### config.mk
export PLATFORM = asap7
export DESIGN_NAME = dbg_guv_cmd_sched
export DESIGN_NICKNAME = d
export VERILOG_FILES = /design/src/rtl/dbg_guv_cmd_sched.sv
export SDC_FILE = /design/constraint.sdc
export NUM_CORES = 1
export LEC_CHECK = 0
export CAP_MARGIN = 40
export CORE_MARGIN = 1
export CORE_UTILIZATION = 60
export CORNER = WC
export CTS_CLUSTER_DIAMETER = 8
export DETAILED_ROUTE_END_ITERATION = 10
export DONT_BUFFER_PORTS = 1
export GPL_ROUTABILITY_DRIVEN = 1
export PLACE_DENSITY = 0.78
export SETUP_SLACK_MARGIN = 20.0
export SYNTH_ARGS = -nofsm -noshare
export SYNTH_HDL_FRONTEND = slang
export SYNTH_SLANG_ARGS = --single-unit
### constraint.sdc
# times in ps, capacitances in fF
create_clock -name clk -period 729 [get_ports clk]
set_clock_uncertainty 5 [all_clocks]
set_input_delay 36.45 -clock clk [delete_from_list [all_inputs] [get_ports clk]]
set_output_delay 36.45 -clock clk [all_outputs]
set_load 0.5 [all_outputs]
### src/rtl/dbg_guv_cmd_sched.sv
// dbg_guv_cmd_sched: command sequencer for the debug governor datapath.
// Accepts 32-bit commands (op/channel/count) and drives one per-channel
// drop/inject/pause/log enable for a counted number of beats (cycles for PAUSE).
// Optional feature macro: DBG_GUV_SCHED_TIMEOUT_EN adds a beat-starvation
// timeout that ends a stalled command with an err pulse.
module dbg_guv_cmd_sched #(
   parameter int NUM_CH         = 5,
   parameter int CNT_WIDTH      = 16,
   parameter int TIMEOUT_CYCLES = 1024
) (
   input  logic              clk,
   input  logic              rst,
   input  logic [31:0]       cmd_in_TDATA,
   input  logic              cmd_in_TVALID,
   output logic              cmd_in_TREADY,
   input  logic [NUM_CH-1:0] ch_beat,
   input  logic              abort,
   output logic [NUM_CH-1:0] drop_en,
   output logic [NUM_CH-1:0] inject_en,
   output logic [NUM_CH-1:0] pause_en,
   output logic [NUM_CH-1:0] log_en,
   output logic              busy,
   output logic              done,
   output logic              err
);

   typedef enum logic [1:0] {
      ST_IDLE   = 2'd0,
      ST_ACTIVE = 2'd1,
      ST_DONE   = 2'd2,
      ST_ERR    = 2'd3
   } state_t;

   localparam logic [3:0] OP_NOP    = 4'd0;
   localparam logic [3:0] OP_DROP   = 4'd1;
   localparam logic [3:0] OP_INJECT = 4'd2;
   localparam logic [3:0] OP_PAUSE  = 4'd3;
   localparam logic [3:0] OP_LOG    = 4'd4;
   localparam logic [4:0] NUM_CH_W  = 5'(NUM_CH);

   state_t                state_q, state_d;
   logic [3:0]            op_q, op_d;
   logic [3:0]            ch_q, ch_d;
   logic [CNT_WIDTH-1:0]  rem_q, rem_d;
   logic                  rdy_q, rdy_d;
   logic [NUM_CH-1:0]     drop_en_q, drop_en_d;
   logic [NUM_CH-1:0]     inject_en_q, inject_en_d;
   logic [NUM_CH-1:0]     pause_en_q, pause_en_d;
   logic [NUM_CH-1:0]     log_en_q, log_en_d;
   logic                  busy_q, busy_d;
   logic                  done_q, done_d;
   logic                  err_q, err_d;

   logic [3:0]            cmd_op;
   logic [3:0]            cmd_ch;
   logic                  cmd_illegal;
   logic                  accept;
   logic                  beat_sel;
   logic                  dec_evt;
   logic                  timeout_hit;
   logic [NUM_CH-1:0]     ch_onehot;

   assign cmd_op        = cmd_in_TDATA[31:28];
   assign cmd_ch        = cmd_in_TDATA[27:24];
   assign cmd_illegal   = (cmd_op > OP_LOG) || ({1'b0, cmd_ch} >= NUM_CH_W);
   // rdy_q keeps TREADY low while reset is held and for the release cycle
   assign cmd_in_TREADY = rdy_q && (state_q == ST_IDLE);
   assign accept        = cmd_in_TREADY && cmd_in_TVALID;
   assign dec_evt       = (op_q == OP_PAUSE) || beat_sel;
   assign rdy_d         = 1'b1;

   // Bits between the count field and the channel field carry no meaning
   generate
      if (CNT_WIDTH < 24) begin : g_unused_bits
         logic unused_cmd_bits;
         assign unused_cmd_bits = ^cmd_in_TDATA[23:CNT_WIDTH];
      end
   endgenerate

   // Select the beat strobe of the channel owned by the active command
   always_comb begin : beat_select
      beat_sel = 1'b0;
      for (int i = 0; i < NUM_CH; i++) begin
         if (ch_q == 4'(i)) beat_sel = ch_beat[i];
      end
   end

`ifdef DBG_GUV_SCHED_TIMEOUT_EN
   localparam int SW = $clog2(TIMEOUT_CYCLES + 1);
   logic [SW-1:0] starve_q, starve_d;

   // Starvation counter: cleared on entry and on each owned beat; PAUSE never starves
   always_comb begin : starve_comb
      starve_d = starve_q;
      if (state_q != ST_ACTIVE) starve_d = '0;
      else if (beat_sel) starve_d = '0;
      else if (op_q != OP_PAUSE) starve_d = starve_q + SW'(1);
   end

   assign timeout_hit = (op_q != OP_PAUSE) && !beat_sel &&
                        (starve_q == SW'(TIMEOUT_CYCLES - 1));

   // Starvation counter register
   always_ff @(posedge clk or negedge rst) begin
      if (!rst) starve_q <= '0;
      else      starve_q <= starve_d;
   end
`else
   localparam int unused_timeout_cycles = TIMEOUT_CYCLES;
   assign timeout_hit = 1'b0;
`endif

   // Next-state logic and command/remaining-count capture
   always_comb begin : next_state_comb
      state_d = state_q;
      op_d    = op_q;
      ch_d    = ch_q;
      rem_d   = rem_q;
      case (state_q)
         ST_IDLE: begin
            if (accept) begin
               op_d  = cmd_op;
               ch_d  = cmd_ch;
               rem_d = cmd_in_TDATA[CNT_WIDTH-1:0];
               if (cmd_illegal) state_d = ST_ERR;
               else if (cmd_op == OP_NOP || cmd_in_TDATA[CNT_WIDTH-1:0] == '0)
                  state_d = ST_DONE;
               else state_d = ST_ACTIVE;
            end
         end
         ST_ACTIVE: begin
            // Counter only moves while something is left, so it cannot wrap
            if (dec_evt && rem_q != '0) rem_d = rem_q - CNT_WIDTH'(1);
            if (abort) state_d = ST_DONE;
            else if (dec_evt && rem_q == CNT_WIDTH'(1)) state_d = ST_DONE;
            else if (timeout_hit) state_d = ST_ERR;
         end
         ST_DONE: state_d = ST_IDLE;
         ST_ERR:  state_d = ST_IDLE;
         default: state_d = ST_IDLE;
      endcase
   end

   // One-hot decode of the channel the next state will govern
   always_comb begin : ch_decode
      ch_onehot = '0;
      for (int i = 0; i < NUM_CH; i++) begin
         ch_onehot[i] = (ch_d == 4'(i));
      end
   end

   // Registered outputs are derived from the next state so they align with it
   always_comb begin : output_comb
      drop_en_d   = '0;
      inject_en_d = '0;
      pause_en_d  = '0;
      log_en_d    = '0;
      busy_d      = (state_d != ST_IDLE);
      done_d      = (state_d == ST_DONE);
      err_d       = (state_d == ST_ERR);
      if (state_d == ST_ACTIVE) begin
         case (op_d)
            OP_DROP:   drop_en_d   = ch_onehot;
            OP_INJECT: inject_en_d = ch_onehot;
            OP_PAUSE:  pause_en_d  = ch_onehot;
            OP_LOG:    log_en_d    = ch_onehot;
            default:   ;
         endcase
      end
   end

   // State register and captured command fields
   always_ff @(posedge clk or negedge rst) begin
      if (!rst) begin
         state_q <= ST_IDLE;
         op_q    <= OP_NOP;
         ch_q    <= '0;
         rem_q   <= '0;
         rdy_q   <= 1'b0;
      end else begin
         state_q <= state_d;
         op_q    <= op_d;
         ch_q    <= ch_d;
         rem_q   <= rem_d;
         rdy_q   <= rdy_d;
      end
   end

   // Output registers
   always_ff @(posedge clk or negedge rst) begin
      if (!rst) begin
         drop_en_q   <= '0;
         inject_en_q <= '0;
         pause_en_q  <= '0;
         log_en_q    <= '0;
         busy_q      <= 1'b0;
         done_q      <= 1'b0;
         err_q       <= 1'b0;
      end else begin
         drop_en_q   <= drop_en_d;
         inject_en_q <= inject_en_d;
         pause_en_q  <= pause_en_d;
         log_en_q    <= log_en_d;
         busy_q      <= busy_d;
         done_q      <= done_d;
         err_q       <= err_d;
      end
   end

   assign drop_en   = drop_en_q;
   assign inject_en = inject_en_q;
   assign pause_en  = pause_en_q;
   assign log_en    = log_en_q;
   assign busy      = busy_q;
   assign done      = done_q;
   assign err       = err_q;

endmodule

Yosys cells after proc, flatten, opt, wreduce, memory -nomap -nowiden --
Cells that the tools add are included. W data, S select, Z words.
Cells by class: $lt $le $gt $ge 2, mux-type cells 26, add/sub/neg operators 1, reductions and logical operators 17, equal/unequal tests 22
Operator list (number):
- $mux W5 | 8
- $mux W16 | 2
- $pmux W16 S2 | 1
- $eq A4 B2 Y1 const B | 7
- $eq A16 B1 Y1 const B | 1
- $logic_not A16 Y1 | 1
- $mux W4 | 4
- $reduce_bool A16 Y1 | 1
- $sub A16 B1 Y16 const B | 1
- $eq A4 B1 Y1 const B | 3
- $eq A4 B3 Y1 const B | 3
- $logic_not A4 Y1 | 3
- $mux W2 | 5
- $eq A2 B2 Y1 const B | 4
- $pmux W2 S3 | 1
- $mux W1 | 5
- $eq A2 B1 Y1 const B | 2
- $ge A4 B3 Y1 const B | 1
- $gt A4 B3 Y1 const B | 1
- $logic_and A1 B1 Y1 | 4
- $ne A2 B2 Y1 const B | 2
- $reduce_bool A2 Y1 | 2
- $logic_or A1 B1 Y1 | 3
- $reduce_and A3 Y1 | 1
- 2 further kinds | 2
Word-level totals: input port bits 41, logic and storage cells 80, output and inout bits 24, register bits after elaboration 50

Longest topological paths before layout --
Gate-level depths: netlist of run 1.
depth in word-level cells 13, mapped depth 9, mapped depth without buffers 7

Worst setup path after synthesis of run 1 --
Ideal clock, no wire load.
path kind register to register, start reg rem_q[8], end reg rem_q[12], arrival time 426.1 ps, cell stages (with the launch flop) 7, clock period less this slack 470.6 ps, buffers on the path 1, required time 684.4 ps, slack 258.4 ps, setup time 39.6 ps, cells stage by stage DFFASRHQNx1 > AND4x1 > AND5x1 > AO221x1 > NAND2x1 > BUFx3 > AOI22x1
Between the ends: cells in the longest elaborated chain, start to end 4, elaborated cells between the ends (all ways) 7, classes of those cells 1 x add/sub; 1 x eq/ne; 2 x mux; 3 x reduce/logical
Ends and longest elaborated chain:
- start, declared | line 44 | logic [CNT_WIDTH-1:0] rem_q, rem_d;
- start signal, assigned | line 184 | rem_q <= rem_d;
- branches (longest 4 deep; another with $sub A16 B1 Y16)
Several ways; the timed one is not identified. The select of a mux whose other input is x is not followed. A chain may end at the register's enable or synchronous reset.

Worst setup path in the final report of run 1 --
start reg state_q[0], end reg log_en_q[0] (netlist: log_en[0])
Between the ends: cells in the longest elaborated chain, start to end 8, elaborated cells between the ends (all ways) 20, classes of those cells 5 x eq/ne; 10 x mux; 5 x reduce/logical
Ends and longest elaborated chain:
- start, declared | line 41 | state_t state_q, state_d;
- start signal, assigned | line 181 | state_q <= state_d;
- $logic_not A2 Y1 | line 67, 119
- $logic_and A1 B1 Y1 | line 67 | assign cmd_in_TREADY = rdy_q && (state_q == ST_IDLE);
- $logic_and A1 B1 Y1 | line 68 | assign accept = cmd_in_TREADY && cmd_in_TVALID;
- $mux W4 | line 121 | if (accept) begin
- $mux W4 | line 119 | case (state_q)
- $eq A4 B3 Y1 or $logic_not A4 Y1 (tied branches) | line 162, 148
- $mux W5 | line 162 | case (op_d)
- $mux W5 (*) | line 161 | if (state_d == ST_ACTIVE) begin
- named net log_en_d[0] | line 49 | logic [NUM_CH-1:0] log_en_q, log_en_d;
- end signal, assigned | line 203 | log_en_q <= log_en_d;
- end, declared | line 49
The timed path passes the listed nets; every way through them passes the cells marked *.

==> results of run 1 <==
==> critical path: stages, from the launching register on <==
cell and delay [ps]:
DFFASRHQNx1 118, NAND2x1 35, OR3x1 123, AOI21x1 45, NOR2x1 129, AND5x1 97
==> logic make-up (layout without fill, tap and decap cells) <==
group	after synthesis	in the layout	synth area share
AND/OR/NAND/NOR	106	106	0.283
buffers and inverters	78	132	0.102
AO/OA/AOI/OAI	68	68	0.184
flip-flops	50	50	0.430
other	1	51	0.000992
==> power by group through the flow <==
stage | clock [mW] | combinational [mW] | sequential, mW
2_1_floorplan | 0 | 0.0640 | 0.0866
3_3_place_gp | 0 | 0.0611 | 0.0916
3_5_place_dp | 0 | 0.0619 | 0.0918
4_1_cts | 0.0306 | 0.0739 | 0.0902
5_1_grt | 0.0324 | 0.0789 | 0.0920
6_report | 0.0302 | 0.0748 | 0.0907
==> final timing paths <==
check / to / slack (ps) / cells after the start
min in group asynchronous: inject_en[0] / 10 / 4
max reg2reg: log_en[0] / 143 / 5
min reg2reg: rem_q[11] / 85 / 1
max in group asynchronous: done / 656 / 4
max: log_en[0] / 143 / 5
min: rem_q[7] / 5 / 5
==> synthesized netlist by cell type, types with 2 or more instances <==
cell type    number
OR2x2             4
AOI221x1          3
INVx1            57
AO21x1           18
OR5x1             3
OR3x1             3
AO22x1            3
BUFx2            11
NOR2x1            7
AOI22x1          11
AO221x1           2
AND5x2           10
AND4x2            5
AND3x4            2
OR4x1             7
NAND2x1          11
AO21x2            2
OAI22x1           4
DFFASRHQNx1      50
OA21x2            6
AND5x1            5
AND4x1           10
AOI21x1           2
NAND3x1           2
OAI21x1           7
AND3x1           21
AO32x1            9
INVx2             4
BUFx6f            2
AND3x2            3
BUFx12f           2
AND2x2           11
==> routing by layer <==
metal	wire length [um]	track usage	vias to the layer above
M2	304	0.228	1726
M6	0	0	0
M5	30	0.0243	0
M1	-	-	1229
M4	129	0.0394	36
M3	392	0.182	306
M7	0	0	-
==> state kept, by name (all words and copies together), names as in the netlist <==
register and cells:
rem_q 16, drop_en 5, inject_en 5, log_en 5, pause_en 5, ch_q 4, op_q 4, state_q 2
busy 1, done 1, err 1, rdy_q 1
==> final cells by class <==
class	count	area [um^2]
timing repair buffer	62	4.72
clock buffer	5	0.365
inverter	62	2.81
clock inverter	3	0.510
tie	51	2.23
fill	389	19.4
multi-input combinational	174	20.6
tap	62	1.81
sequential	50	19.0
==> through the flow <==
| step | utilization | hold WS, ps |
|---|---|---|
| after floorplan | - | 3.20 |
| after global placement | 0.655 | 4.53 |
| after detailed placement | 0.655 | 4.62 |
| after CTS | 0.727 | 2.35 |
| after global routing | 0.728 | 0.905 |
| final | 0.728 | 5.24 |
==> load_flow_metrics.sql, run 1 <==
INSERT INTO impl_metrics (metric_group, metric, value, unit) VALUES
('power', 'sw_frac_of_total', '0.420', ''),
('die', 'fp-row-count', '31', ''),
('logic_synthesis', 'synth.top_cell.area_share', '0.430', ''),
('worst_setup_path', 'cp.required', '784', 'ps'),
('drt', 'routed_wire_per_std_cell', '1.83', 'um'),
('layout', 'layout_commonest_cell', 'BUFx2', ''),
('worst_setup_path', 'worst-path-max-fanout', '22', ''),
('global_route', 'number_of_global_route_vias_before_repair', '2978', ''),
('logic_synthesis', 'synthArstFlopShare', '1.00', ''),
('layout', 'finish.instance_area', '52.0', 'um^2'),
('global_route', 'wire_length_of_the_first_global_routing_pass', '1400', 'um'),
('power', 'pwr-share-seq', '0.464', ''),
('placement', 'placed_cells_incl_taps', '404', ''),
('worst_setup_path', 'startpoint', 'state_q[0]', ''),
('power', 'leakage', '450', 'nW'),
('placement', 'detailed_place_hpwl', '583', 'um'),
('layout', 'final_cells', '469', ''),
('die', 'die-height', '10.6', 'um'),
('sta', 'rsz0062_at_grt', 'false', ''),
('layout', 'most-common-layout-cells', 'BUFx2, INVx1, TIEHIx1, DFFASRHQNx1, AND3x1', ''),
('power', 'power.share.clock', '0.154', ''),
('sta', 'postLayoutSetupSlackWorst', '143', 'ps'),
('drt', 'drt-vias-per-instance', '7.03', ''),
('flow_run', 'cap_violations', '0', ''),
('cts', 'cts_root_buf', 'BUFx2', ''),
('logic_synthesis', 'yosysTopAreaCell', 'DFFASRHQNx1', ''),
('logic_synthesis', 'yosysUniqueCellTypes', '38', ''),
('die', 'fp.dieArea', '112', 'um^2'),
('power', 'power.internal', '0.113', 'mW'),
('layout', 'synthToLayoutAreaGrowth', '17.9', '%'),
('hold_path', 'holdCritPathClass', 'input port to flip-flop', ''),
('placement', 'post-place-ws', '165', 'ps'),
('power', 'vdd_ir_drop_max', '1230', 'uV'),
('logic_synthesis', 'syn-mean-instance-area', '0.146', 'um^2'),
('drt', 'drt-total-wl', '857', 'um'),
('cts', 'clock-sinks', '50', ''),
('sta', 'timing.final.hold_violations', '0', ''),
('layout', 'nNetsFinal', '447', ''),
('drt', 'drt_iter0_drc', '90', ''),
('sta', 'layout_worst_path_cycle_share', '0.804', ''),
('power', 'totalPowerFinal', '0.196', 'mW'),
('logic_synthesis', 'ys_seq_elements', '50', ''),
('power', 'pwr_density_cell', '3770', 'nW/um^2'),
('placement', 'place.gp.congestion', '0.564', ''),
('logic_synthesis', 'synth_sequential_area_ratio', '0.430', ''),
('run_status', 'status', 'finished, final reports clean', ''),
('cts', 'clock_tree.buffer_depth', '2', ''),
('logic_synthesis', 'synth_area', '44.1', 'um^2'),
('cts', 'worst_skew_pair_latency', '91', 'ps'),
('die', 'core_area', '71.4', 'um^2'),
('cts', 'cts_max_level', '2', ''),
('logic_synthesis', 'ys_top_cells_by_area', 'DFFASRHQNx1, AND5x2, INVx1', ''),
('worst_setup_path', 'critPathArrivalTime', '641', 'ps'),
('logic_synthesis', 'synthCells', '303', ''),
('drt', 'drc', '0', ''),
('global_route', 'grt.overflow.total', '0', ''),
('sta', 'timing.slew.headroom', '0.167', ''),
('sta', 'fmaxAchievable', '1710', 'MHz'),
('cts', 'holdBufCountCts', '56', ''),
('global_route', 'largest_net_degree_at_the_start_of_global_routing', '51', ''),
('worst_setup_path', 'startpoint_type', 'flip-flop', ''),
('logic_synthesis', 'ys_dominant_reg_cell', 'DFFASRHQNx1', ''),
('die', 'floorplan.die.width', '10.6', 'um'),
('worst_setup_path', 'worstSetupPathType', 'flip-flop to flip-flop', ''),
('drt', 'drt_pass_1_iters', '3', ''),
('hold_path', 'hold_path_startpoint', 'cmd_in_TDATA[7]', ''),
('global_route', 'global_route.usage.total', '0.0965', ''),
('sta', 'final_period_minus_worst_setup_slack', '586', 'ps'),
('sta', 'timing.final.setup_violations', '0', ''),
('cts', 'cts_tree', 'done', ''),
('die', 'floorplan.io_pins', '65', '');
No activity file was read; power rests on OpenSTA's default activity.
==> run 2: changes to the inputs <==
- ABC_AREA: default -> 1
- clock period: 729 -> 575 ps (I/O delays scaled with it)
==> run 2 against run 1 <==
Via count is 5.9% lower. Critical path depth is 4 higher. Clock power is 35% higher. Global-route usage is 0.34 points lower. Clock-buffer cell count stayed put. Critical endpoint is now rem_q[8]. Largest cell class unchanged. Largest power group is now combinational logic.
==> load_flow_metrics.sql, run 2 <==
INSERT INTO impl_metrics (metric_group, metric, value, unit) VALUES
('cts', 'clock-sinks', '50', ''),
('sta', 'postLayoutSetupSlackWorst', '40.0', 'ps'),
('drt', 'drt_iter0_drc', '54', ''),
('sta', 'timing_worst_slew_pin_value', '130', 'ps'),
('sta', 'final_period_minus_worst_setup_slack', '535', 'ps'),
('layout', 'diodes', '0', ''),
('layout', 'nNetsFinal', '494', ''),
('drt', 'drt-vias-per-instance', '6.01', ''),
('logic_synthesis', 'synthArstFlopShare', '1.00', ''),
('worst_setup_path', 'startpoint_type', 'flip-flop', ''),
('sta', 'maxSlewViolCount', '0', ''),
('global_route', 'largest_net_degree_at_the_start_of_global_routing', '51', ''),
('global_route', 'global_route.usage.total', '0.0931', ''),
('power', 'p_switching', '0.135', 'mW'),
('placement', 'post-place-ws', '65.6', 'ps'),
('worst_setup_path', 'endpoint_kind', 'flip-flop', ''),
('layout', 'most-common-layout-cells', 'BUFx2, INVx1, TIEHIx1, DFFASRHQNx1, NOR2x1', ''),
('layout', 'drive_above_1_share', '0.302', ''),
('die', 'floorplan.die.width', '10.6', 'um'),
('drt', 'vias', '3101', ''),
('sta', 'rsz0062_at_grt', 'false', ''),
('worst_setup_path', 'critPathArrivalTime', '598', 'ps'),
('die', 'fp.dieArea', '113', 'um^2'),
('logic_synthesis', 'post-synth-top-count-cell', 'INVx1', ''),
('worst_setup_path', 'cpMaxStageDelayCell', 'DFFASRHQNx1', ''),
('power', 'pwr_density_cell', '5460', 'nW/um^2'),
('die', 'core_area', '71.9', 'um^2'),
('logic_synthesis', 'ys_seq_elements', '50', ''),
('sta', 'setup_tns_after_final_layout', '0', 'ps'),
('sta', 'timing.final.hold_violations', '0', ''),
('sta', 'layout_worst_path_cycle_share', '0.930', ''),
('drt', 'drt-total-wl', '820', 'um'),
('cts', 'path_clk_slew', '82', 'ps'),
('layout', 'top_register', 'rem_q', ''),
('cts', 'cts_tree', 'done', ''),
('flow_run', 'cap_violations', '0', ''),
('global_route', 'grt.overflow.total', '0', ''),
('cts', 'cts_root_buf', 'BUFx2', ''),
('worst_setup_path', 'worst-path-max-fanout', '16', ''),
('hold_path', 'holdCritPathClass', 'input port to flip-flop', ''),
('worst_setup_path', 'max_stage_delay', '131', 'ps'),
('power', 'comb_power_share', '0.508', ''),
('layout', 'largest_register_ffs', '16', ''),
('worst_setup_path', 'critical-path-top-delay-family', 'simple AND/OR/NAND/NOR gates', ''),
('power', 'sw_frac_of_total', '0.449', ''),
('logic_synthesis', 'syn-mean-instance-area', '0.139', 'um^2'),
('die', 'floorplan.io_pins', '65', ''),
('placement', 'detailed_place_hpwl', '558', 'um'),
('global_route', 'wire_length_of_the_first_global_routing_pass', '1360', 'um'),
('sta', 'fmaxAchievable', '1870', 'MHz'),
('worst_setup_path', 'critical_path.n_buffers_inverters', '2', ''),
('drt', 'drc', '0', ''),
('power', 'leakage', '459', 'nW'),
('logic_synthesis', 'ys_dominant_reg_cell', 'DFFASRHQNx1', ''),
('worst_setup_path', 'worstSetupPathType', 'flip-flop to flip-flop', ''),
('power', 'pwr-share-seq', '0.356', ''),
('logic_synthesis', 'ys_top_cells_by_area', 'DFFASRHQNx1, NOR3x1, NOR2x1', ''),
('placement', 'dpl-instance-area', '48.0', 'um^2'),
('layout', 'synthToLayoutAreaGrowth', '22.9', '%'),
('die', 'die-height', '10.6', 'um'),
('cts', 'cts_max_level', '2', ''),
('power', 'power.internal', '0.165', 'mW'),
('power', 'power.share.clock', '0.136', ''),
('drt', 'drt.antenna.violating_nets', '0', ''),
('layout', 'finish.instance_area', '55.0', 'um^2'),
('cts', 'worst_skew_pair_latency', '92', 'ps'),
('logic_synthesis', 'synth-warning-count', '1', ''),
('power', 'vdd_ir_drop_max', '1690', 'uV'),
('layout', 'layout_commonest_cell', 'BUFx2', ''),
('worst_setup_path', 'crit_path_cell_trace', 'AND2x2 > AND3x1 > NAND3x1 > OAI21x1 > OAI21x1 > BUFx2 > NOR2x1 > AOI21x1 > BUFx2', ''),
('die', 'fp-row-count', '31', ''),
('logic_synthesis', 'synthTopCellsByCount', 'INVx1, DFFASRHQNx1, NOR2x1', ''),
('drt', 'drt_pass_1_iters', '4', ''),
('run_status', 'status', 'finished, final reports clean', ''),
('global_route', 'number_of_global_route_vias_before_repair', '3012', ''),
('logic_synthesis', 'yosysUniqueCellTypes', '28', ''),
('layout', 'finish.utilization', '0.765', ''),
('placement', 'numPortBuffers', '0', ''),
('cts', 'clock_tree.buffer_depth', '2', ''),
('logic_synthesis', 'synth.top_cell.area_share', '0.424', ''),
('die', 'floorplan.initialDensity', '0.623', ''),
('logic_synthesis', 'synthCells', '321', ''),
('sta', 'timing.final.setup_violations', '0', ''),
('cts', 'tritoncts.num_buffers', '5', ''),
('worst_setup_path', 'cp.required', '638', 'ps'),
('drt', 'routed_wire_per_std_cell', '1.59', 'um'),
('sta', 'timing.slew.headroom', '0.594', ''),
('logic_synthesis', 'yosysTopAreaCell', 'DFFASRHQNx1', ''),
('logic_synthesis', 'synth_sequential_area_ratio', '0.424', ''),
('logic_synthesis', 'synth_area', '44.7', 'um^2'),
('placement', 'place.gp.congestion', '0.547', '');
run 2: changes by cell type after synthesis, sizes merged, moves of 6 or more:
cell / before / now
NOR2: 8 / 33
AOI22: 11 / 0
NOR3: 0 / 22
NAND2: 11 / 31
AND3: 26 / 10
AND5: 15 / 0
INV: 62 / 56
AND4: 15 / 6
AO32: 10 / 0
OAI21: 7 / 23
OR4: 7 / 1
AO21: 20 / 26
AOI21: 2 / 16
run 2: area by class of cell:
type | count | area, um^2
clock inverters | 3 | 0.569
repair buffers | 88 | 6.65
flip-flops and latches | 50 | 19.0
fillers | 366 | 16.9
clock buffers | 5 | 0.365
inverters | 56 | 2.51
tie cells | 51 | 2.23
well taps | 62 | 1.81
multi-input cells | 201 | 21.9
run 2: power by group through the flow:
stage | Combinational (mW) | Clock (mW) | Sequential, mW
after floorplan | 0.122 | 0 | 0.107
after global placement | 0.127 | 0 | 0.109
after detailed placement | 0.129 | 0 | 0.110
after CTS | 0.148 | 0.0413 | 0.108
after global routing | 0.161 | 0.0432 | 0.108
final | 0.153 | 0.0408 | 0.107
run 2: final timing paths:
path                                  from          to  slack [ps]  cells past startpoint
setup / recovery                  rem_q[4]    rem_q[8]          40                      9
hold / removal             cmd_in_TDATA[5]  state_q[1]         0.3                      6
setup reg to reg                  rem_q[4]    rem_q[8]          40                      9
hold reg to reg                   rem_q[3]    rem_q[3]          73                      1
max in group asynchronous              rst    rem_q[5]         495                      5
min in group asynchronous              rst     ch_q[0]          23                      5
run 2: stage by stage:
step           instances  hold WS [ps]  power [mW]
6_report             516         0.318       0.300
5_1_grt              516          1.12       0.313
4_1_cts              511         0.385       0.297
3_3_place_gp         427         -2.79       0.236
2_1_floorplan        371         -4.50       0.229
3_5_place_dp         427         -2.71       0.238
run 2: cell families after synthesis:
kind of cell / after synthesis / synth area share
buffers and inverters: 69 / 0.0854
other: 1 / 0.000978
XOR/XNOR: 2 / 0.00717
flip-flops: 50 / 0.424
AO/OA/AOI/OAI: 74 / 0.173
AND/OR/NAND/NOR: 125 / 0.310
run 2: worst reg2reg max path, stage by stage, from the launching register on:
cell	delay (ps)
DFFASRHQNx1	131
AND2x2	49
AND3x1	38
NAND3x1	52
OAI21x1	28
OAI21x1	31
BUFx2	83
NOR2x1	42
AOI21x1	23
BUFx2	31
run 2: what timing repair did:
action / in CTS / in global routing
endpoints found under the setup margin: 0 / 3
hold buffers: 76 / 2
setup buffers: 0 / 3
endpoints found under the hold margin: 80 / 5
run 2: per-layer routing:
layer  wire length, um  vias to the layer above  global-route usage
M4                  98                       36              0.0303
M5                  29                        0              0.0255
M1                   -                     1228                   -
M7                   0                        -                   0
M2                 292                     1653               0.211
M3                 399                      184               0.188
M6                   0                        0                   0
